File: src/rtl/pipe_pkg.sv
// Shared definitions for the elastic inter-stage pipeline registers:
// control-bundle layout, default widths and occupancy encodings.
package pipe_pkg;

    // Control bundle layout (bit offsets within ctrl).
    localparam int unsigned CTRL_REG_WRITE = 0;
    localparam int unsigned CTRL_MEM_TO_REG = 1;
    localparam int unsigned CTRL_MEM_READ = 2;
    localparam int unsigned CTRL_MEM_WRITE = 3;
    localparam int unsigned CTRL_BRANCH = 4;
    localparam int unsigned CTRL_ALU_SRC = 5;
    localparam int unsigned CTRL_REG_DST = 6;
    localparam int unsigned CTRL_ALU_OP_LSB = 7;
    localparam int unsigned CTRL_ALU_OP_W = 2;
    localparam int unsigned SIG_SIZE = CTRL_ALU_OP_LSB + CTRL_ALU_OP_W;

    localparam int unsigned DEFAULT_PC_W = 16;

    // Per-stage payload widths so every instance packs payloads identically.
    localparam int unsigned IF_ID_DATA_W = 32;
    localparam int unsigned ID_EX_DATA_W = 106;
    localparam int unsigned EX_MEM_DATA_W = 48;
    localparam int unsigned MEM_WB_DATA_W = 37;

    localparam logic [1:0] OCC_EMPTY = 2'd0;
    localparam logic [1:0] OCC_ONE = 2'd1;
    localparam logic [1:0] OCC_FULL = 2'd2;

    // Encoded as {main_v, skid_v}; 2'b01 is unreachable.
    typedef enum logic [1:0] {
        StEmpty = 2'b00,
        StOne = 2'b10,
        StFull = 2'b11
    } occ_state_e;

endpackage

File: src/rtl/pipe_slot.sv
// One pipeline register slot (valid, pc, data, ctrl) with load, clear and
// asynchronous reset. Clear always zeroes ctrl; pc/data only if ZERO_INVALID.
module pipe_slot
    import pipe_pkg::*;
#(
    parameter int unsigned PC_W = DEFAULT_PC_W,
    parameter int unsigned DATA_W = EX_MEM_DATA_W,
    parameter int unsigned CTRL_W = SIG_SIZE,
    parameter bit ZERO_INVALID = 1'b1
) (
    input  logic              clk_i,
    input  logic              reset_i,
    input  logic              load_i,
    input  logic              clear_i,
    input  logic [PC_W-1:0]   pc_i,
    input  logic [DATA_W-1:0] data_i,
    input  logic [CTRL_W-1:0] ctrl_i,
    output logic              valid_o,
    output logic [PC_W-1:0]   pc_o,
    output logic [DATA_W-1:0] data_o,
    output logic [CTRL_W-1:0] ctrl_o
);

    logic              valid_q;
    logic [PC_W-1:0]   pc_q;
    logic [DATA_W-1:0] data_q;
    logic [CTRL_W-1:0] ctrl_q;

    always_ff @(posedge clk_i or posedge reset_i) begin
        if (reset_i) begin
            valid_q <= 1'b0;
            pc_q    <= '0;
            data_q  <= '0;
            ctrl_q  <= '0;
        end else if (clear_i) begin
            valid_q <= 1'b0;
            ctrl_q  <= '0;
            if (ZERO_INVALID) begin
                pc_q   <= '0;
                data_q <= '0;
            end
        end else if (load_i) begin
            valid_q <= 1'b1;
            pc_q    <= pc_i;
            data_q  <= data_i;
            ctrl_q  <= ctrl_i;
        end
    end

    assign valid_o = valid_q;
    assign pc_o    = pc_q;
    assign data_o  = data_q;
    assign ctrl_o  = ctrl_q;

endmodule

File: src/rtl/pipe_stage_skid.sv
// Elastic pipeline stage register: main slot plus one skid slot, valid/ready.
// Optional PIPE_STAGE_PERF_EN adds saturating stall and flush counters.
module pipe_stage_skid
    import pipe_pkg::*;
#(
    parameter int unsigned PC_W = DEFAULT_PC_W,
    parameter int unsigned DATA_W = EX_MEM_DATA_W,
    parameter int unsigned CTRL_W = SIG_SIZE,
    parameter bit ZERO_INVALID = 1'b1
) (
    input  logic              clk_i,
    input  logic              reset_i,
    input  logic              flush_i,
    input  logic              in_valid_i,
    output logic              in_ready_o,
    input  logic [PC_W-1:0]   in_pc_i,
    input  logic [DATA_W-1:0] in_data_i,
    input  logic [CTRL_W-1:0] in_ctrl_i,
    output logic              out_valid_o,
    input  logic              out_ready_i,
    output logic [PC_W-1:0]   out_pc_o,
    output logic [DATA_W-1:0] out_data_o,
    output logic [CTRL_W-1:0] out_ctrl_o,
    output logic [1:0]        occupancy_o
`ifdef PIPE_STAGE_PERF_EN
    ,
    output logic [15:0]       stall_cnt_o,
    output logic [15:0]       flush_cnt_o
`endif
);

    logic              main_v, skid_v;
    logic [PC_W-1:0]   skid_pc;
    logic [DATA_W-1:0] skid_data;
    logic [CTRL_W-1:0] skid_ctrl;
    logic              main_load, main_clear, skid_load, skid_clear, main_from_skid;
    logic [PC_W-1:0]   main_pc_d;
    logic [DATA_W-1:0] main_data_d;
    logic [CTRL_W-1:0] main_ctrl_d;
    logic              acc, drn;
    occ_state_e        state;

    assign state      = occ_state_e'({main_v, skid_v});
    assign in_ready_o = ~skid_v;
    assign acc        = in_valid_i & in_ready_o;
    assign drn        = main_v & out_ready_i;

    always_comb begin
        main_load      = 1'b0;
        main_clear     = 1'b0;
        skid_load      = 1'b0;
        skid_clear     = 1'b0;
        main_from_skid = 1'b0;
        occupancy_o    = OCC_ONE;
        unique case (state)
            StEmpty: occupancy_o = OCC_EMPTY;
            StOne:   occupancy_o = OCC_ONE;
            StFull:  occupancy_o = OCC_FULL;
            default: occupancy_o = OCC_ONE;
        endcase
        if (flush_i) begin
            main_clear = 1'b1;
            skid_clear = 1'b1;
        end else begin
            unique case (state)
                StEmpty: main_load = acc;
                StOne: begin
                    main_load  = acc & drn;
                    skid_load  = acc & ~drn;
                    main_clear = ~acc & drn;
                end
                StFull: begin
                    main_load      = drn;
                    main_from_skid = drn;
                    skid_clear     = drn;
                end
                default: ;
            endcase
        end
    end

    assign main_pc_d   = main_from_skid ? skid_pc : in_pc_i;
    assign main_data_d = main_from_skid ? skid_data : in_data_i;
    assign main_ctrl_d = main_from_skid ? skid_ctrl : in_ctrl_i;

    pipe_slot #(
        .PC_W(PC_W), .DATA_W(DATA_W), .CTRL_W(CTRL_W), .ZERO_INVALID(ZERO_INVALID)
    ) u_main (
        .clk_i  (clk_i),
        .reset_i(reset_i),
        .load_i (main_load),
        .clear_i(main_clear),
        .pc_i   (main_pc_d),
        .data_i (main_data_d),
        .ctrl_i (main_ctrl_d),
        .valid_o(main_v),
        .pc_o   (out_pc_o),
        .data_o (out_data_o),
        .ctrl_o (out_ctrl_o)
    );

    pipe_slot #(
        .PC_W(PC_W), .DATA_W(DATA_W), .CTRL_W(CTRL_W), .ZERO_INVALID(ZERO_INVALID)
    ) u_skid (
        .clk_i  (clk_i),
        .reset_i(reset_i),
        .load_i (skid_load),
        .clear_i(skid_clear),
        .pc_i   (in_pc_i),
        .data_i (in_data_i),
        .ctrl_i (in_ctrl_i),
        .valid_o(skid_v),
        .pc_o   (skid_pc),
        .data_o (skid_data),
        .ctrl_o (skid_ctrl)
    );

    assign out_valid_o = main_v;

    skid_needs_main: assert property (@(posedge clk_i) disable iff (reset_i) !(skid_v && !main_v));

`ifdef PIPE_STAGE_PERF_EN
    logic [15:0] stall_cnt_q, stall_cnt_d, flush_cnt_q, flush_cnt_d;

    always_comb begin
        stall_cnt_d = stall_cnt_q;
        flush_cnt_d = flush_cnt_q;
        if (main_v && !out_ready_i && stall_cnt_q != 16'hFFFF) begin
            stall_cnt_d = stall_cnt_q + 16'd1;
        end
        if (flush_i && main_v && flush_cnt_q != 16'hFFFF) begin
            flush_cnt_d = flush_cnt_q + 16'd1;
        end
    end

    always_ff @(posedge clk_i or posedge reset_i) begin
        if (reset_i) begin
            stall_cnt_q <= '0;
            flush_cnt_q <= '0;
        end else begin
            stall_cnt_q <= stall_cnt_d;
            flush_cnt_q <= flush_cnt_d;
        end
    end

    assign stall_cnt_o = stall_cnt_q;
    assign flush_cnt_o = flush_cnt_q;
`endif

endmodule

File: config.mk
export PLATFORM = ihp-sg13g2
export DESIGN_NAME = pipe_stage_skid
export DESIGN_NICKNAME = d
export VERILOG_FILES = /design/src/rtl/pipe_pkg.sv /design/src/rtl/pipe_slot.sv /design/src/rtl/pipe_stage_skid.sv
export SDC_FILE = /design/constraint.sdc
export NUM_CORES = 1
export LEC_CHECK = 0
export ABC_AREA = 1
export ABC_CLOCK_PERIOD_IN_PS = 4550
export BUFFER_PORTS_ARGS = -buffer_cell sg13g2_buf_2
export CAP_MARGIN = 20
export CORE_UTILIZATION = 56
export DETAILED_ROUTE_END_ITERATION = 12
export GPL_TIMING_DRIVEN = 0
export PLACE_DENSITY = 0.82
export SYNTH_ARGS = -nofsm -noshare
export SYNTH_HDL_FRONTEND = slang
export SYNTH_SLANG_ARGS = --single-unit
File: constraint.sdc
create_clock -name clk_i -period 4.55 [get_ports clk_i]
set_input_delay 0.91 -clock clk_i [delete_from_list [all_inputs] [get_ports clk_i]]
set_output_delay 0.91 -clock clk_i [all_outputs]
set_load 0.01 [all_outputs]
==> impl_metrics.csv, run 1 <==
group,metric,value,unit
placed_design,port_buffers,154,
global_route,grt_pass1_wl,45350,um
finish,design_area,16660,um2
finish,nets,1183,
synthesis,synthesis.nets,895,
pwr,seq_power_share,0.515,
timing,drv_fanout,1,
finish,seq_area,7250,um2
floorplan,die_h,187.9,um
clock_tree,clk_path_buf_depth,3,
synthesis,ys_ff_latch,148,
critical_path,arrival,2270,ps
hold_path,whs_endpoint,"u_skid.data_o[30]",
timing,finalSetupTns,0,ps
clock_tree,clkTransAtPathRegs,20,ps
pwr,clkPwrFrac,0.416,
clock_tree,clk_latency,370,ps
clock_tree,cts_hold_buf,0,
route,routedWlPerCell,26.06,um
global_route,globalRoute.totalOverflow,0,
clock_tree,cts-root-buf,"buf_8",
timing,slew_headroom,0.8237,
critical_path,crit_fanout,8,
pwr,ir_worst_vdd,0.002283,V
timing,worst_pin_slew,442.0,ps
pwr,swShare,0.1700,
finish,areaGrowthSynthToFinish,27.27,%
critical_path,rrSetupSlack,2870,ps
finish,utilization,0.7240,
outcome,violations,"fanout limit",
clock_tree,cts_resized,0,
placed_design,dpl.hpwl,21840,um
hold_path,min_path_cells,2,
route,drt_iter0_drc,390,
finish,n_antenna_cell,0,
floorplan,die_area,35300,um2
global_route,grt_max_degree,17,
timing,rsz0062_at_grt,"no",
critical_path,ff2ff_path_depth,11,
pwr,p_sw,0.0006147,W
clock_tree,clock_sinks,148,
pwr,p_comb_frac,0.069,
outcome,status,"finished, violations left",
synthesis,netlist_area,13090,um2
route,drt-total-wl,29050,um
global_route,first_global_vias,6595,
run,drv_cap,0,
finish,fill_cells,1017,
floorplan,rows,40,
floorplan,initial_core_util,0.5688,
global_route,grt_use_total,0.1107,
critical_path,cp.required,4800,ps
route,drtAntennaViolNets,0,
route,vias,6476,
synthesis,ys_types,17,
timing,hold_viol_final,0,
critical_path,critPathLaunchType,"input pin",
synthesis,synthCells,817,
timing,post-route-period-util,0.4447,
placed_design,gp_congestion,0.5354,
clock_tree,cts_made_buffers,49,
timing,drv_slew,0,
hold_path,holdCritStartpoint,"u_skid.data_o[30]",
timing,finalSetupViolCount,0,
timing,period_needed,2024,ps
finish,drive_above_1_share,0.2404,
critical_path,regToRegStartpoint,"u_skid.valid_o",
timing,clock-skew-final,6.018,ps
global_route,antenna_found_initial,0,
pwr,p_leak,533.2,nW
synthesis,avgSynthCellArea,16.02,um2
route,dr.pass1.iters,4,
pwr,powerDensity,217.1,nW/um2
floorplan,n_tap_cell,0,
critical_path,timing.rr.end,"u_main.data_o[9]",
critical_path,cp-end-kind,"flip-flop",
route,routed_via_density,5.808,
clock_tree,ctsHtreeMaxLevel,5,
floorplan,io_pins,155,
timing,fmaxAchievable,494.2,MHz
floorplan,dieWidth,187.9,um
clock_tree,tritoncts,"done",
hold_path,worst_hold_path_type,"reg2reg",
synthesis,yosys_warnings,1,
synthesis,yosysSeqAreaShare,0.5540,
placed_design,place_area,15090,um2
clock_tree,post-cts-setup-buffer-count,0,
finish,multiInputGateArea,4418,um2
floorplan,core_area,23010,um2
route,drc,0,
critical_path,critPathKind,"in2reg",
pwr,p_int,0.003001,W
power by group through the flow:
stage                     Clock, W  Sequential, W  Combinational [W]
after floorplan                  0        0.00189           0.000122
after global placement           0        0.00189           0.000224
after detailed placement         0        0.00188           0.000248
after CTS                  0.00151        0.00186           0.000250
after global routing       0.00157        0.00187           0.000273
final                      0.00150        0.00186           0.000248
placed cells by master, fill, tap and decap left out:
master and instances:
nand2_2 2, buf_1 83, nor2_1 4, nand2_1 227
buf_4 3, inv_2 2, nand2b_1 73, inv_4 1
nor3_2 1, buf_16 16, buf_2 178, a21oi_1 1
o21ai_1 73, inv_1 90, nor2_2 2, xor2_1 1
nand3_1 147, dfrbpq_1 148, buf_8 63
logic make-up (layout without fill, tap and decap cells):
| family | count (synthesis) | count (layout) | synth area share |
|---|---|---|---|
| flip-flops | 148 | 148 | 0.5540 |
| XOR/XNOR | 1 | 1 | 0.001109 |
| AND/OR/NAND/NOR | 456 | 456 | 0.2852 |
| AO/OA/AOI/OAI | 74 | 74 | 0.05130 |
| buffers and inverters | 138 | 436 | 0.1084 |
flip-flops by register name, summed over array words and instances, names as in the netlist:
signal          count
u_main.data_o      48
u_skid.data_o      48
u_main.pc_o        16
u_skid.pc_o        16
u_main.ctrl_o       9
u_skid.ctrl_o       9
u_main.valid_o      1
u_skid.valid_o      1
synth_stat cells (all sizes together):
library cell	instances	area, um2
nor3	1	16.33
buf	57	968.9
o21ai	73	662.3
inv	81	450.0
xor2	1	14.52
a21oi	1	9.072
nor2	6	50.80
nand2b	73	662.3
nand2	229	1669
nand3	147	1334
dfrbpq	148	7250
routing by layer:
metal   global-route usage  part of all wire  wire length [um]  vias up
Metal2              0.2848              0.53             15280     2962
Metal3              0.1705              0.43             12640      204
Metal5                   0           0.00031                 9        -
Metal1                   -                 -                 -     3307
Metal4           0.0006284             0.039              1123        3
worst max-delay path, cell delays in order:
cell,delay [ps]
buf_2,60
inv_1,40
nor2_1,40
nand2_1,40
nand2_1,100
nor2_2,80
buf_8,90
buf_1,350
buf_8,180
buf_1,180
nand3_1,130
nand2_1,60
through the flow:
stage	power, W	setup WS [ps]	cells	hold slack [ps]
after global routing	0.003710	2400	1115	294.8
after detailed placement	0.002125	2162	1054	277.6
after global placement	0.002117	-95.98	971	273.9
final	0.003617	2526	1115	287.3
after floorplan	0.002017	909.4	817	264.5
after CTS	0.003626	2537	1115	285.4
layout make-up:
| cell class | count | area share |
|---|---|---|
| clock inverter | 12 | 0.003922 |
| clock buffer | 49 | 0.09031 |
| inverter | 81 | 0.02702 |
| timing repair buffer | 237 | 0.1200 |
| sequential | 148 | 0.4353 |
| buffer | 57 | 0.05817 |
| multi-input combinational | 531 | 0.2653 |
how the worst max path moves through the flow:
| stage | start | to | slack, ps | depth (start not counted) |
|---|---|---|---|---|
| floorplan | reset_i | u_main.ctrl_o[0] | 910 | 1 |
| global placement | reset_i | u_skid.pc_o[10] | -100 | 2 |
| detailed placement | out_ready_i | u_main.data_o[9] | 2160 | 12 |
| CTS | out_ready_i | u_main.data_o[19] | 2540 | 12 |
| global route | out_ready_i | u_main.data_o[23] | 2400 | 12 |
| finish | out_ready_i | u_main.data_o[9] | 2530 | 12 |
No activity file was read; power rests on OpenSTA's default activity.
==> run 2, diff against run 1 <==
- ABC_CLOCK_PERIOD_IN_PS: 4550 -> 1800
- CORE_UTILIZATION: 56 -> 50
- PLACE_DENSITY: 0.82 -> 0.77
- clock period: 4.55 -> 1.8 ns (I/O delays scaled with it)
==> run 2 against run 1 <==
Net effect:
- the run still ends with fanout limit unresolved
- wire length is essentially flat
- critical path depth fell by 1
- core utilization down 7.3 points
- critical endpoint is now u_skid.data_o[0]
- first-iteration DRC count down 12%
- via count decreased by 2.5%
- clock skew is 2.2 ps lower
==> impl_metrics.csv, run 2 (synthesis results as in run 1) <==
group,metric,value,unit
critical_path,rrSetupSlack,140,ps
finish,nets,1184,
clock_tree,cts-root-buf,"buf_8",
route,drtAntennaViolNets,0,
outcome,violations,"fanout limit",
floorplan,core_area,25600,um2
pwr,p_leak,684.3,nW
critical_path,critPathKind,"reg2reg",
placed_design,port_buffers,154,
pwr,swShare,0.1726,
timing,setup_slack,138.4,ps
timing,finalSetupViolCount,0,
clock_tree,tritoncts,"done",
pwr,p_int,0.007587,W
finish,utilization,0.6511,
placed_design,dpl.hpwl,21770,um
critical_path,cp.required,2020,ps
floorplan,die_area,38720,um2
global_route,gr-max-usage-layer,"Metal2",
timing,whs,181.1,ps
finish,n_antenna_cell,0,
global_route,first_global_vias,6704,
route,routedWlPerCell,26.02,um
critical_path,crit_buf_inv,7,
route,drt-total-wl,29040,um
critical_path,cp-end-kind,"flip-flop",
timing,drv_fanout,1,
timing,worst_pin_slew,387.5,ps
placed_design,gp_congestion,0.5171,
route,drt_iter0_drc,344,
pwr,p_sw,0.001583,W
critical_path,critPathLaunchType,"flip-flop",
floorplan,io_pins,155,
floorplan,rows,42,
pwr,ir_worst_vdd,0.01180,V
global_route,metal3_usage,0.1562,
route,routed_via_density,5.658,
global_route,grt_pass1_wl,45890,um
global_route,use_metal4,0.002865,
route,dr_wl_metal4,752,um
floorplan,dieWidth,196.8,um
hold_path,min_path_cells,3,
critical_path,cp_slowest_cell,"buf_1",
critical_path,ff2ff_path_depth,11,
global_route,grt_max_degree,17,
global_route,globalRoute.totalOverflow,0,
timing,hold_viol_final,0,
critical_path,crit_top_cell,"buf_8",
timing,period_needed,1662,ps
finish,drive_above_1_share,0.2419,
pwr,clkPwrFrac,0.418,
clock_tree,cts_made_buffers,49,
hold_path,whs_endpoint,"u_skid.ctrl_o[6]",
route,dr.pass1.iters,4,
run,drv_cap,0,
global_route,grt_use_total,0.1023,
timing,clock-skew-final,3.787,ps
critical_path,crit_fanout,8,
hold_path,holdCritStartpoint,"in_ctrl_i[6]",
clock_tree,post-cts-setup-buffer-count,0,
critical_path,critPathMaxStageDelay,270,ps
clock_tree,clkTransAtPathRegs,30,ps
clock_tree,cts_resized,0,
critical_path,critPathTopFamily,"buffers and inverters",
critical_path,arrival,1890,ps
timing,slew_headroom,0.8454,
critical_path,timing.rr.end,"u_skid.data_o[0]",
pwr,p_comb_frac,0.068,
clock_tree,cts_hold_buf,0,
pwr,seq_power_share,0.514,
clock_tree,clk_path_buf_depth,3,
timing,fmaxAchievable,601.8,MHz
placed_design,post-place-ws,-36.59,ps
timing,post-route-period-util,0.9231,
route,metal3_length,12430,um
timing,rsz0062_at_grt,"no",
route,vias,6314,
clock_tree,clk_latency,370,ps
outcome,status,"finished, violations left",
global_route,use_metal2,0.2621,
floorplan,die_h,196.8,um
critical_path,crit_chain,"buf_8, nand3_1, buf_2, inv_2, nor3_2, buf_8, buf_1, buf_8, buf_1, nand2_1, o21ai_1",
finish,areaGrowthSynthToFinish,27.38,%
finish,mostFrequentLayoutCell,"nand2_1",
floorplan,initial_core_util,0.5111,
clock_tree,ctsHtreeMaxLevel,5,
global_route,antenna_found_initial,0,
hold_path,worst_hold_path_type,"in2reg",
timing,drv_slew,0,
route,wl_metal2,15850,um
clock_tree,clock_sinks,148,
pwr,powerDensity,550.1,nW/um2
route,drc,0,
finish,layout_common_cells,"nand2_1 (227), buf_2 (179), dfrbpq_1 (148)",
critical_path,regToRegStartpoint,"u_skid.valid_o",
floorplan,n_tap_cell,0,
[run 2: cell types whose count changed in the layout (fill, tap and decap cells not counted)]
cell   before  now
buf_2     178  179
inv_1      90   89
inv_4       1    2
[run 2: worst max path at each step]
stage	from	endpoint	cells after the start
after floorplan	reset_i	u_main.ctrl_o[0]	1
after global placement	reset_i	u_main.data_o[10]	2
after detailed placement	out_ready_i	u_main.data_o[37]	12
after CTS	u_skid.valid_o	u_main.data_o[33]	11
after global routing	u_skid.valid_o	u_main.data_o[28]	11
final	u_skid.valid_o	u_skid.data_o[0]	11
[run 2: final cells by class]
cell class | count | area [um2]
buffer | 57 | 968.9
clock buffer | 49 | 1504
clock inverter | 12 | 65.32
fill | 1282 | 8934
inverter | 81 | 455.4
multi-input combinational | 531 | 4418
sequential | 148 | 7250
timing repair buffer | 238 | 2009
[run 2: per-layer routing]
| metal | share of wire | vias up |
|---|---|---|
| Metal1 | - | 3309 |
| Metal2 | 0.55 | 2877 |
| Metal3 | 0.43 | 126 |
| Metal4 | 0.026 | 2 |
| Metal5 | 0.000069 | - |
[run 2: worst min-delay path, cell delays in order]
cell and delay (ps):
buf_2 60, inv_1 40, o21ai_1 60
[run 2: through the flow]
step	cell area (um2)	instances	power, W	TNS, ps
final	16670	1116	0.009170	0
after floorplan	13090	817	0.005071	0
after global placement	14490	971	0.005315	0
after global routing	16670	1116	0.009434	0
after detailed placement	15100	1055	0.005372	-703.0
after CTS	16670	1116	0.009202	0
[run 2: power groups by stage]
stage,clock [W],combinational [W],sequential (W)
after floorplan,0,0.000309,0.00476
after global placement,0,0.000570,0.00475
after detailed placement,0,0.000626,0.00475
after CTS,0.00386,0.000630,0.00471
after global routing,0.00402,0.000688,0.00472
final,0.00384,0.000624,0.00471
